## src/rtl/fetch_pkg.sv

```systemverilog
// Shared definitions for the instruction fetch slice: FSM state encoding,
// bus widths and the sequential PC step.
// Optional feature macro: FETCH_TIMEOUT_EN adds the FAULT state.
package fetch_pkg;

    localparam int ADDR_W  = 64;
    localparam int INSTR_W = 32;

    localparam logic [ADDR_W-1:0] PC_STEP = 64'd4;

    typedef enum logic [1:0] {
        IDLE  = 2'd0,
        FETCH = 2'd1,
        HOLD  = 2'd2
`ifdef FETCH_TIMEOUT_EN
        ,
        FAULT = 2'd3
`endif
    } fetch_state_t;

    // Branch offsets arrive in instruction words; the PC counts bytes.
    function automatic logic [ADDR_W-1:0] word_to_byte_offset(input logic [ADDR_W-1:0] word_offset);
        return word_offset << 2;
    endfunction

endpackage

```

## src/rtl/fetch_if.sv

```systemverilog
// Handshake bundle between the fetch unit, instruction memory and the
// sign-extend/decode stage. The master modport is the fetch unit's view.
interface fetch_if;

    logic                           imem_req;
    logic [fetch_pkg::ADDR_W-1:0]   imem_addr;
    logic                           imem_valid;
    logic [fetch_pkg::INSTR_W-1:0]  imem_rdata;

    logic [fetch_pkg::INSTR_W-1:0]  instr_out;
    logic [fetch_pkg::ADDR_W-1:0]   instr_pc;
    logic                           instr_valid;
    logic                           instr_ready;
    logic                           br_taken;
    logic [fetch_pkg::ADDR_W-1:0]   br_offset;

    modport master (
        output imem_req,
        output imem_addr,
        input  imem_valid,
        input  imem_rdata,
        output instr_out,
        output instr_pc,
        output instr_valid,
        input  instr_ready,
        input  br_taken,
        input  br_offset
    );

    modport slave (
        input  imem_req,
        input  imem_addr,
        output imem_valid,
        output imem_rdata,
        input  instr_out,
        input  instr_pc,
        input  instr_valid,
        output instr_ready,
        output br_taken,
        output br_offset
    );

endinterface

```

## src/rtl/fetch_branch_target_adder.sv

```systemverilog
// Next-PC computation for an accepted instruction: either the sequential
// successor or the branch target. All arithmetic wraps modulo 2^64.
module branch_target_adder
    import fetch_pkg::*;
(
    input  logic [ADDR_W-1:0] pc,
    input  logic [ADDR_W-1:0] br_offset,
    input  logic              br_taken,
    output logic [ADDR_W-1:0] next_pc
);

    // Select between the sequential step and the word-scaled branch offset.
    always_comb begin
        next_pc = pc + PC_STEP;
        if (br_taken) begin
            next_pc = pc + word_to_byte_offset(br_offset);
        end
    end

endmodule

```

## src/rtl/fetch_unit.sv

```systemverilog
// Instruction fetch unit: requests one word at the current PC, holds it
// for the decode stage until accepted, then advances or redirects the PC.
// Optional feature macro: FETCH_TIMEOUT_EN adds a fetch-wait counter and a
// sticky FAULT state entered after TIMEOUT_CYCLES memory-wait cycles.
module fetch_unit
    import fetch_pkg::*;
#(
    parameter logic [ADDR_W-1:0] RESET_PC       = 64'h0,
    parameter int                TIMEOUT_CYCLES = 16
) (
    input  logic      clk,
    input  logic      reset,
    fetch_if.master   bus,
    output logic      fetch_fault
);

    fetch_state_t        state;
    fetch_state_t        state_next;

    logic [ADDR_W-1:0]   pc;
    logic [ADDR_W-1:0]   next_pc;
    logic [INSTR_W-1:0]  instr_q;
    logic [ADDR_W-1:0]   instr_pc_q;

    logic                imem_req_c;
    logic                instr_valid_c;
    logic                capture;
    logic                accept;

`ifdef FETCH_TIMEOUT_EN
    localparam int CNT_W = $clog2(TIMEOUT_CYCLES + 1);

    logic [CNT_W-1:0]    wait_cnt;
    logic                timeout_hit;
    logic                fault_q;

    // The last permitted empty FETCH cycle is the one where the count is one short.
    assign timeout_hit = (wait_cnt == CNT_W'(TIMEOUT_CYCLES - 1));
`endif

    // State register; reset always lands in IDLE so a pending request is dropped.
    always_ff @(posedge clk or negedge reset) begin
        if (!reset) begin
            state <= IDLE;
        end else begin
            state <= state_next;
        end
    end

    // Next-state and handshake outputs; memory responses count only in FETCH.
    always_comb begin
        state_next    = state;
        imem_req_c    = 1'b0;
        instr_valid_c = 1'b0;
        capture       = 1'b0;
        accept        = 1'b0;
        case (state)
            IDLE: begin
                state_next = FETCH;
            end
            FETCH: begin
                imem_req_c = 1'b1;
                if (bus.imem_valid) begin
                    capture    = 1'b1;
                    state_next = HOLD;
                end
`ifdef FETCH_TIMEOUT_EN
                else if (timeout_hit) begin
                    state_next = FAULT;
                end
`endif
            end
            HOLD: begin
                instr_valid_c = 1'b1;
                if (bus.instr_ready) begin
                    accept     = 1'b1;
                    state_next = FETCH;
                end
            end
`ifdef FETCH_TIMEOUT_EN
            FAULT: begin
                state_next = FAULT;
            end
`endif
            default: begin
                state_next = IDLE;
            end
        endcase
    end

    // PC and held-instruction registers; branch inputs matter only on accept.
    always_ff @(posedge clk or negedge reset) begin
        if (!reset) begin
            pc         <= RESET_PC;
            instr_q    <= '0;
            instr_pc_q <= '0;
        end else begin
            if (capture) begin
                instr_q    <= bus.imem_rdata;
                instr_pc_q <= pc;
            end
            if (accept) begin
                pc <= next_pc;
            end
        end
    end

    branch_target_adder u_branch_target_adder (
        .pc        (instr_pc_q),
        .br_offset (bus.br_offset),
        .br_taken  (bus.br_taken),
        .next_pc   (next_pc)
    );

`ifdef FETCH_TIMEOUT_EN
    // Wait counter is zero outside FETCH, so it starts clean on every entry; fault is sticky.
    always_ff @(posedge clk or negedge reset) begin
        if (!reset) begin
            wait_cnt <= '0;
            fault_q  <= 1'b0;
        end else begin
            if (state != FETCH) begin
                wait_cnt <= '0;
            end else if (!bus.imem_valid) begin
                wait_cnt <= wait_cnt + CNT_W'(1);
                if (timeout_hit) begin
                    fault_q <= 1'b1;
                end
            end
        end
    end

    assign fetch_fault = fault_q;
`else
    logic unused_timeout_cfg;

    assign unused_timeout_cfg = (TIMEOUT_CYCLES != 0);
    assign fetch_fault        = 1'b0;
`endif

    assign bus.imem_req    = imem_req_c;
    assign bus.imem_addr   = pc;
    assign bus.instr_valid = instr_valid_c;
    assign bus.instr_out   = instr_q;
    assign bus.instr_pc    = instr_pc_q;

endmodule
```

## src/flat_wrapper.sv

```systemverilog
// flat-port wrapper written by rule: the top's interface ports become plain ports
module fetch_unit_flat import fetch_pkg::*;
#(
    parameter logic [ADDR_W-1:0] RESET_PC       = 64'h0,
    parameter int                TIMEOUT_CYCLES = 16
)
  (clk, reset, fetch_fault, bus_imem_req, bus_imem_addr, bus_imem_valid, bus_imem_rdata, bus_instr_out, bus_instr_pc, bus_instr_valid, bus_instr_ready, bus_br_taken, bus_br_offset);
  fetch_if bus_i ();
  input  logic clk;
  input  logic reset;
  output logic fetch_fault;
  output wire logic [$bits(bus_i.imem_req)-1:0] bus_imem_req;
  output wire logic [$bits(bus_i.imem_addr)-1:0] bus_imem_addr;
  input wire logic [$bits(bus_i.imem_valid)-1:0] bus_imem_valid;
  input wire logic [$bits(bus_i.imem_rdata)-1:0] bus_imem_rdata;
  output wire logic [$bits(bus_i.instr_out)-1:0] bus_instr_out;
  output wire logic [$bits(bus_i.instr_pc)-1:0] bus_instr_pc;
  output wire logic [$bits(bus_i.instr_valid)-1:0] bus_instr_valid;
  input wire logic [$bits(bus_i.instr_ready)-1:0] bus_instr_ready;
  input wire logic [$bits(bus_i.br_taken)-1:0] bus_br_taken;
  input wire logic [$bits(bus_i.br_offset)-1:0] bus_br_offset;
  assign bus_imem_req = bus_i.imem_req;
  assign bus_imem_addr = bus_i.imem_addr;
  assign bus_i.imem_valid = bus_imem_valid;
  assign bus_i.imem_rdata = bus_imem_rdata;
  assign bus_instr_out = bus_i.instr_out;
  assign bus_instr_pc = bus_i.instr_pc;
  assign bus_instr_valid = bus_i.instr_valid;
  assign bus_i.instr_ready = bus_instr_ready;
  assign bus_i.br_taken = bus_br_taken;
  assign bus_i.br_offset = bus_br_offset;
  fetch_unit #(.RESET_PC(RESET_PC), .TIMEOUT_CYCLES(TIMEOUT_CYCLES)) u_core (.clk(clk), .reset(reset), .bus(bus_i), .fetch_fault(fetch_fault));
endmodule
```

## config.mk

```make
export PLATFORM = ihp-sg13g2
export DESIGN_NAME = fetch_unit_flat
export DESIGN_NICKNAME = d
export VERILOG_FILES = /design/src/rtl/fetch_pkg.sv /design/src/rtl/fetch_if.sv /design/src/rtl/fetch_branch_target_adder.sv /design/src/rtl/fetch_unit.sv /design/src/flat_wrapper.sv
export SDC_FILE = /design/constraint.sdc
export NUM_CORES = 1
export LEC_CHECK = 0
export ABC_CLOCK_PERIOD_IN_PS = 3000
export BUFFER_PORTS_ARGS = -buffer_cell sg13g2_buf_2
export CORE_MARGIN = 20
export CORE_UTILIZATION = 55
export CTS_BUF_LIST = sg13g2_buf_16
export DETAILED_ROUTE_END_ITERATION = 6
export GPL_TIMING_DRIVEN = 0
export PLACE_DENSITY_LB_ADDON = 0.12
export SKIP_CTS_REPAIR_TIMING = 1
export SYNTH_ARGS = -nofsm -noshare
export SYNTH_HDL_FRONTEND = slang
export SYNTH_SLANG_ARGS = --single-unit
export TNS_END_PERCENT = 5
```

## constraint.sdc

```tcl
create_clock -name clk -period 3 [get_ports clk]
set_clock_uncertainty 0.15 [all_clocks]
set_input_delay 0.6 -clock clk [delete_from_list [all_inputs] [get_ports clk]]
set_output_delay 0.6 -clock clk [all_outputs]
set_load 0.01 [all_outputs]
```

==> results of run 1 <==
## per-layer routing
layer / global-route usage / up-vias
Metal5: 0 / -
Metal4: 0.00459 / 21
Metal3: 0.239 / 591
Metal2: 0.331 / 6211
Metal1: - / 6505
## registers in the layout, indices dropped and copies added (netlist names)
name	count
u_core.bus.imem_addr	64
u_core.bus.instr_pc	64
u_core.bus.instr_out	32
u_core.state	2
## cell type report
class | instances | area share
multi-input combinational | 1227 | 0.447
inverter | 61 | 0.0118
clock buffer | 49 | 0.0775
sequential | 162 | 0.277
tie | 1 | 0.000253
buffer | 200 | 0.0629
clock inverter | 2 | 0.000380
timing repair buffer | 356 | 0.123
## power by group
group | total [W] | internal (W) | switching (W)
clock network | 0.00328 | 0.00237 | 0.000914
registers | 0.00461 | 0.00423 | 0.000385
logic | 0.00465 | 0.00212 | 0.00253
## worst reg2reg max path, stage delays in order (launching register included)
cell and delay, ns:
dfrbpq_1 0.17, buf_2 0.08, buf_1 0.14, and2_1 0.11
buf_1 0.09, nor4_1 0.15, o21ai_1 0.09, a221oi_1 0.25
nand3_1 0.27, a21oi_2 0.17, a221oi_1 0.10, buf_2 0.11
o21ai_1 0.13, buf_2 0.15, a221oi_1 0.09, buf_2 0.13
a21oi_2 0.10, or4_1 0.10, nand3_1 0.09
## worst max-delay path by stage
stage | from | end | slack (ns) | cells past startpoint
after floorplan | bus_br_offset[9] | u_core.bus.imem_addr[61]$_DFFE_PN0P_ | 0.36 | 16
after global placement | bus_br_taken | u_core.bus.imem_addr[19]$_DFFE_PN0P_ | -0.69 | 16
after detailed placement | bus_br_taken | u_core.bus.imem_addr[22]$_DFFE_PN0P_ | -3.21 | 26
after CTS | bus_br_taken | u_core.bus.imem_addr[22]$_DFFE_PN0P_ | -2.91 | 26
after global routing | bus_br_taken | u_core.bus.imem_addr[59]$_DFFE_PN0P_ | -0.04 | 22
final | bus_br_taken | u_core.bus.imem_addr[59]$_DFFE_PN0P_ | 0.04 | 22
## placed cells by master (no fill, tap or decap), drive strengths merged
cell and instances:
buf 605, o21ai 243, nand2 186, dfrbpq 162
mux2 102, a21oi 94, xnor2 88, nor2b 74
nand3 71, nor2 67, inv 63, a22oi 58
and2 53, xor2 42, or2 24, a21o 22
nand2b 19, a221oi 16, nor3 16, nand4 13
and3 10, nand3b 7, or3 6, and4 6
or4 5, nor4 5, tielo 1
## stage by stage
step	setup WS (ns)	total power [W]	setup TNS, ns	hold WS [ns]
finish	0.0417	0.0125	0	0.142
global route	-0.0446	0.0131	-0.200	0.162
CTS	-2.91	0.0124	-133.39	0.131
detailed placement	-3.21	0.00911	-150.85	0.133
global placement	-0.686	0.00886	-30.75	0.116
floorplan	0.361	0.00743	0	0.104
## cell families (layout without fill, tap and decap cells)
group / after synthesis / count (layout) / synth area share
simple gates: 562 / 562 / 0.213
compound gates: 433 / 433 / 0.186
buf+inv: 262 / 668 / 0.0865
flops: 162 / 162 / 0.350
xor+xnor: 130 / 130 / 0.0832
mux: 102 / 102 / 0.0816
other cells: 1 / 1 / 0.000320
==> flow_summary.yaml, run 1 <==
run_status:
  status: "finished, violations left"
  violations: "fanout limit"
global_routing:
  grt-ovfl-total: 0
  grt_usage: 0.141
  antenna_found_initial: 0
  grt_first_pass_wirelength_um: 95500
  grt_pass1_vias: 13000
  grt_max_degree: 17
drt:
  drt-metal2-wl_um: 30300
  vias_per_cell: 6.48
  drt_iter0_drc: 927
  vias: 13300
  dr_wl_metal3_um: 30700
  drc: 0
  top_layer: "Metal5"
  routedWlPerCell_um: 31.7
  drt_pass1_iterations: 5
  finalWirelength_um: 65200
  metal4_wirelength_um: 4000
  ant_nets: 0
cts:
  clockBufferDepth: 3
  clk_latency_ns: 0.30
  cts-root-buf: "buf_16"
  cts_tree: "built"
  clkTransAtPathRegs_ns: 0.02
  cts.sinks: 162
  htree_levels: 5
  cts_buffers: 49
power_and_ir_drop:
  p_per_area_nw_per_um2: 437
  leakage_nw: 959
  peakVddDrop_mv: 14.7
cells_and_area:
  final_cell_area_sq_um: 28700
  final_core_utilization: 0.707
  fin_cells: 2058
  seq_area_sq_um: 7940
  drive_gt1_frac: 0.167
  finalNetCount: 2159
  diodes: 0
  nFillCells: 1999
  multiInputGateArea_sq_um: 12800
  synthToLayoutAreaGrowth_pct: 26.4
timing:
  final.min_clock_period_ns: 2.96
  timing.final.crit_share: 0.986
  slew_headroom: 0.862
  fmax_mhz: 338
  setup_viol: 0
  slew_viol_final: 0
  tightest_slew_ns: 0.346
  rsz0062_at_grt: "yes"
  hold_violations: 0
  drv_fanout: 1
logic_synthesis:
  synth_area_sq_um: 22700
  avgSynthCellArea_sq_um: 13.7
  yosysMostFrequentCell: "o21ai_1"
  syn_inst: 1652
  yosys.area.top_type: "dfrbpq_1"
  ys_top_cells_by_area: "dfrbpq_1 (35%), o21ai_1 (9.7%), mux2_1 (8.2%)"
  synth_seq_area_share: 0.350
  syn_nets: 1753
  synth_ff_type: "dfrbpq_1"
  synth_warnings: 1
  synth_seq_cells: 162
  ys_types: 33
  yosys-top-cells-count: "o21ai_1 (243), nand2_1 (186), dfrbpq_1 (162), buf_1 (157), mux2_1 (102)"
  netlist.area_leader.share: 0.350
worst_setup_path:
  crit_type: "in2reg"
  r2r_end: "u_core.bus.imem_addr[59]$_DFFE_PN0P_"
  worstPathRequired_ns: 3.02
  reg2reg_slack_ns: 0.21
  r2r_start: "u_core.bus.instr_pc[9]$_DFFE_PN0P_"
  critPathLaunchType: "input pin"
  path_cells: "buf_8 -> buf_8 -> buf_16 -> inv_4 -> buf_8 -> buf_8 -> buf_4 -> buf_8 -> a21oi_2 -> nand4_1 -> nand3_1 -> a221oi_1 -> o21ai_1 -> a221oi_1 -> buf_2 -> o21ai_1 -> buf_2 -> a221oi_1 -> buf_2 -> a21oi_2 -> or4_1 -> nand3_1"
  worst-path-max-fanout: 8
  cp_slowest_cell: "a221oi_1"
  path_common_cell: "buf_8"
  critPathBufInv: 11
  critPathMaxStageDelay_ns: 0.25
  cp.arrival_ns: 2.98
  rr_worst_depth: 18
  path_delay_family: "buffers and inverters"
  crit_path_end_kind: "register"
die:
  ios: 264
  core-area_sq_um: 40600
  die_h_um: 243
  die_w_um: 243
  rows: 53
  nWellTaps: 0
  die-area_sq_um: 59100
  initial_core_util: 0.559
place:
  io_buffers: 209
  dp.cells: 1996
  place_area_sq_um: 25600
  gp_congestion: 0.561
  dp_hpwl_um: 51300
worst_hold_path:
  holdPathEnd: "u_core.bus.imem_addr[23]$_DFFE_PN0P_"
  hold_depth: 2
  min_from: "u_core.bus.imem_addr[23]$_DFFE_PN0P_"
  hp-class: "reg2reg"
run:
  drv_cap: 0
Power figures use the tool's default switching activity.
==> run 2, diff against run 1 <==
--- a/config.mk
+++ b/config.mk
@@ -8,7 +8,7 @@
 export ABC_CLOCK_PERIOD_IN_PS = 3000
 export BUFFER_PORTS_ARGS = -buffer_cell sg13g2_buf_2
 export CORE_MARGIN = 20
-export CORE_UTILIZATION = 55
+export CORE_UTILIZATION = 33
 export CTS_BUF_LIST = sg13g2_buf_16
 export DETAILED_ROUTE_END_ITERATION = 6
 export GPL_TIMING_DRIVEN = 0
==> flow_summary.yaml, run 2 (synthesis results as in run 1) <==
run_status:
  status: "finished, violations left"
  violations: "fanout limit"
drt:
  drc: 0
  vias: 13000
  drt_pass1_iterations: 5
  ant_nets: 0
  vias_per_cell: 6.29
  finalWirelength_um: 71700
  drt_iter0_drc: 722
  routedWlPerCell_um: 34.6
timing:
  setup-tns-final_ns: 0
  slew_viol_final: 0
  final.min_clock_period_ns: 2.93
  rsz0062_at_grt: "yes"
  slew_headroom: 0.860
  setup_viol: 0
  timing.final.crit_share: 0.976
  tightest_slew_ns: 0.352
  drv_fanout: 1
  hold_violations: 0
  hold-worst-slack_ns: 0.137
  fmax_mhz: 342
cells_and_area:
  nFillCells: 4195
  drive_gt1_frac: 0.169
  mostFrequentLayoutCell: "buf_1"
  fin_cells: 2074
  final_core_utilization: 0.433
  seq_area_sq_um: 7940
  final_cell_mix: "buf_1 (281), o21ai_1 (243), buf_2 (239)"
  synthToLayoutAreaGrowth_pct: 28.5
  diodes: 0
  multiInputGateArea_sq_um: 12800
  finalNetCount: 2175
die:
  rows: 68
  nWellTaps: 0
  die-area_sq_um: 91300
  core-area_sq_um: 67200
  ios: 264
  die_h_um: 302
  die_w_um: 302
  initial_core_util: 0.337
cts:
  cts_tree: "built"
  clkTransAtPathRegs_ns: 0.02
  cts.sinks: 162
  clockBufferDepth: 3
  clk_latency_ns: 0.30
  htree_levels: 5
  cts-root-buf: "buf_16"
  cts_buffers: 49
global_routing:
  grt_usage: 0.101
  grt-ovfl-total: 0
  grt_pass1_vias: 13000
  grt_first_pass_wirelength_um: 102000
  antenna_found_initial: 0
  grt_max_degree: 17
power_and_ir_drop:
  leakage_nw: 2580
  p_per_area_nw_per_um2: 431
  peakVddDrop_mv: 20.1
  totalPowerFinal_w: 0.0126
worst_setup_path:
  worstPathRequired_ns: 3.01
  cp.arrival_ns: 2.94
  critPathLaunchType: "input pin"
  worst-path-max-fanout: 6
  crit_type: "in2reg"
  crit_path_end_kind: "register"
worst_hold_path:
  hp-class: "reg2reg"
place:
  dp_hpwl_um: 58000
  dp.cells: 1995
  gp_congestion: 0.530
  io_buffers: 209
run:
  drv_cap: 0
run 2: cell count changes in the layout (fill, tap and decap cells not counted), sizes merged:
cell	previous run	this run
buf	605	621
run 2: worst paths after layout:
path                                                           from                                   end  slack [ns]  cells after the start
worst max-delay path                                   bus_br_taken  u_core.bus.imem_addr[58]$_DFFE_PN0P_        0.07                     21
worst min-delay path                    u_core.state[0]$_DFFE_PN0P_           u_core.state[0]$_DFFE_PN0P_        0.14                      1
worst max register to register  u_core.bus.instr_pc[12]$_DFFE_PN0P_  u_core.bus.imem_addr[58]$_DFFE_PN0P_        0.16                     18
worst min register to register          u_core.state[0]$_DFFE_PN0P_           u_core.state[0]$_DFFE_PN0P_        0.14                      1
max in group asynchronous                                     reset  u_core.bus.instr_out[28]$_DFFE_PN0P_        1.22                      5
min in group asynchronous                                     reset   u_core.bus.instr_pc[42]$_DFFE_PN0P_        0.58                      2
run 2: power breakdown:
group | total (W) | switching (W) | internal, W
Clock | 0.00329 | 0.000919 | 0.00237
Combinational | 0.00468 | 0.00253 | 0.00214
Sequential | 0.00461 | 0.000376 | 0.00423
Total | 0.0126 | 0.00383 | 0.00874
run 2: critical path: stages:
cell and delay (ns):
buf_16 0.06, buf_16 0.07, buf_16 0.07, inv_8 0.04
buf_16 0.08, buf_16 0.07, o21ai_1 0.18, nand4_1 0.15
buf_2 0.12, nand3_1 0.04, buf_4 0.12, nand4_1 0.18
a221oi_1 0.20, buf_2 0.13, nor3_2 0.06, a221oi_1 0.23
or2_1 0.17, buf_1 0.10, a21oi_2 0.06, xnor2_1 0.11
o21ai_1 0.09
run 2: final cells by class:
type	count	area share
multi-input cells	1227	0.439
clock buffers	49	0.0763
flip-flops and latches	162	0.272
clock inverters	2	0.000374
repair buffers	372	0.130
tie cells	1	0.000249
inverters	61	0.0119
plain buffers	200	0.0697
run 2: per-layer routing:
metal,share of wire,vias to the layer above,routed length [um],track usage
Metal4,0.030,7,2140,0.0000941
Metal5,0.00059,-,42,0
Metal2,0.49,6148,35400,0.235
Metal1,-,6560,-,-
Metal3,0.48,333,34200,0.173
run 2: through the flow:
step | setup WS [ns] | instance area [sq um]
floorplan | 0.361 | 22700
global placement | -0.921 | 24600
detailed placement | -3.59 | 25600
CTS | -3.28 | 27800
global route | -0.0635 | 29100
finish | 0.0730 | 29100
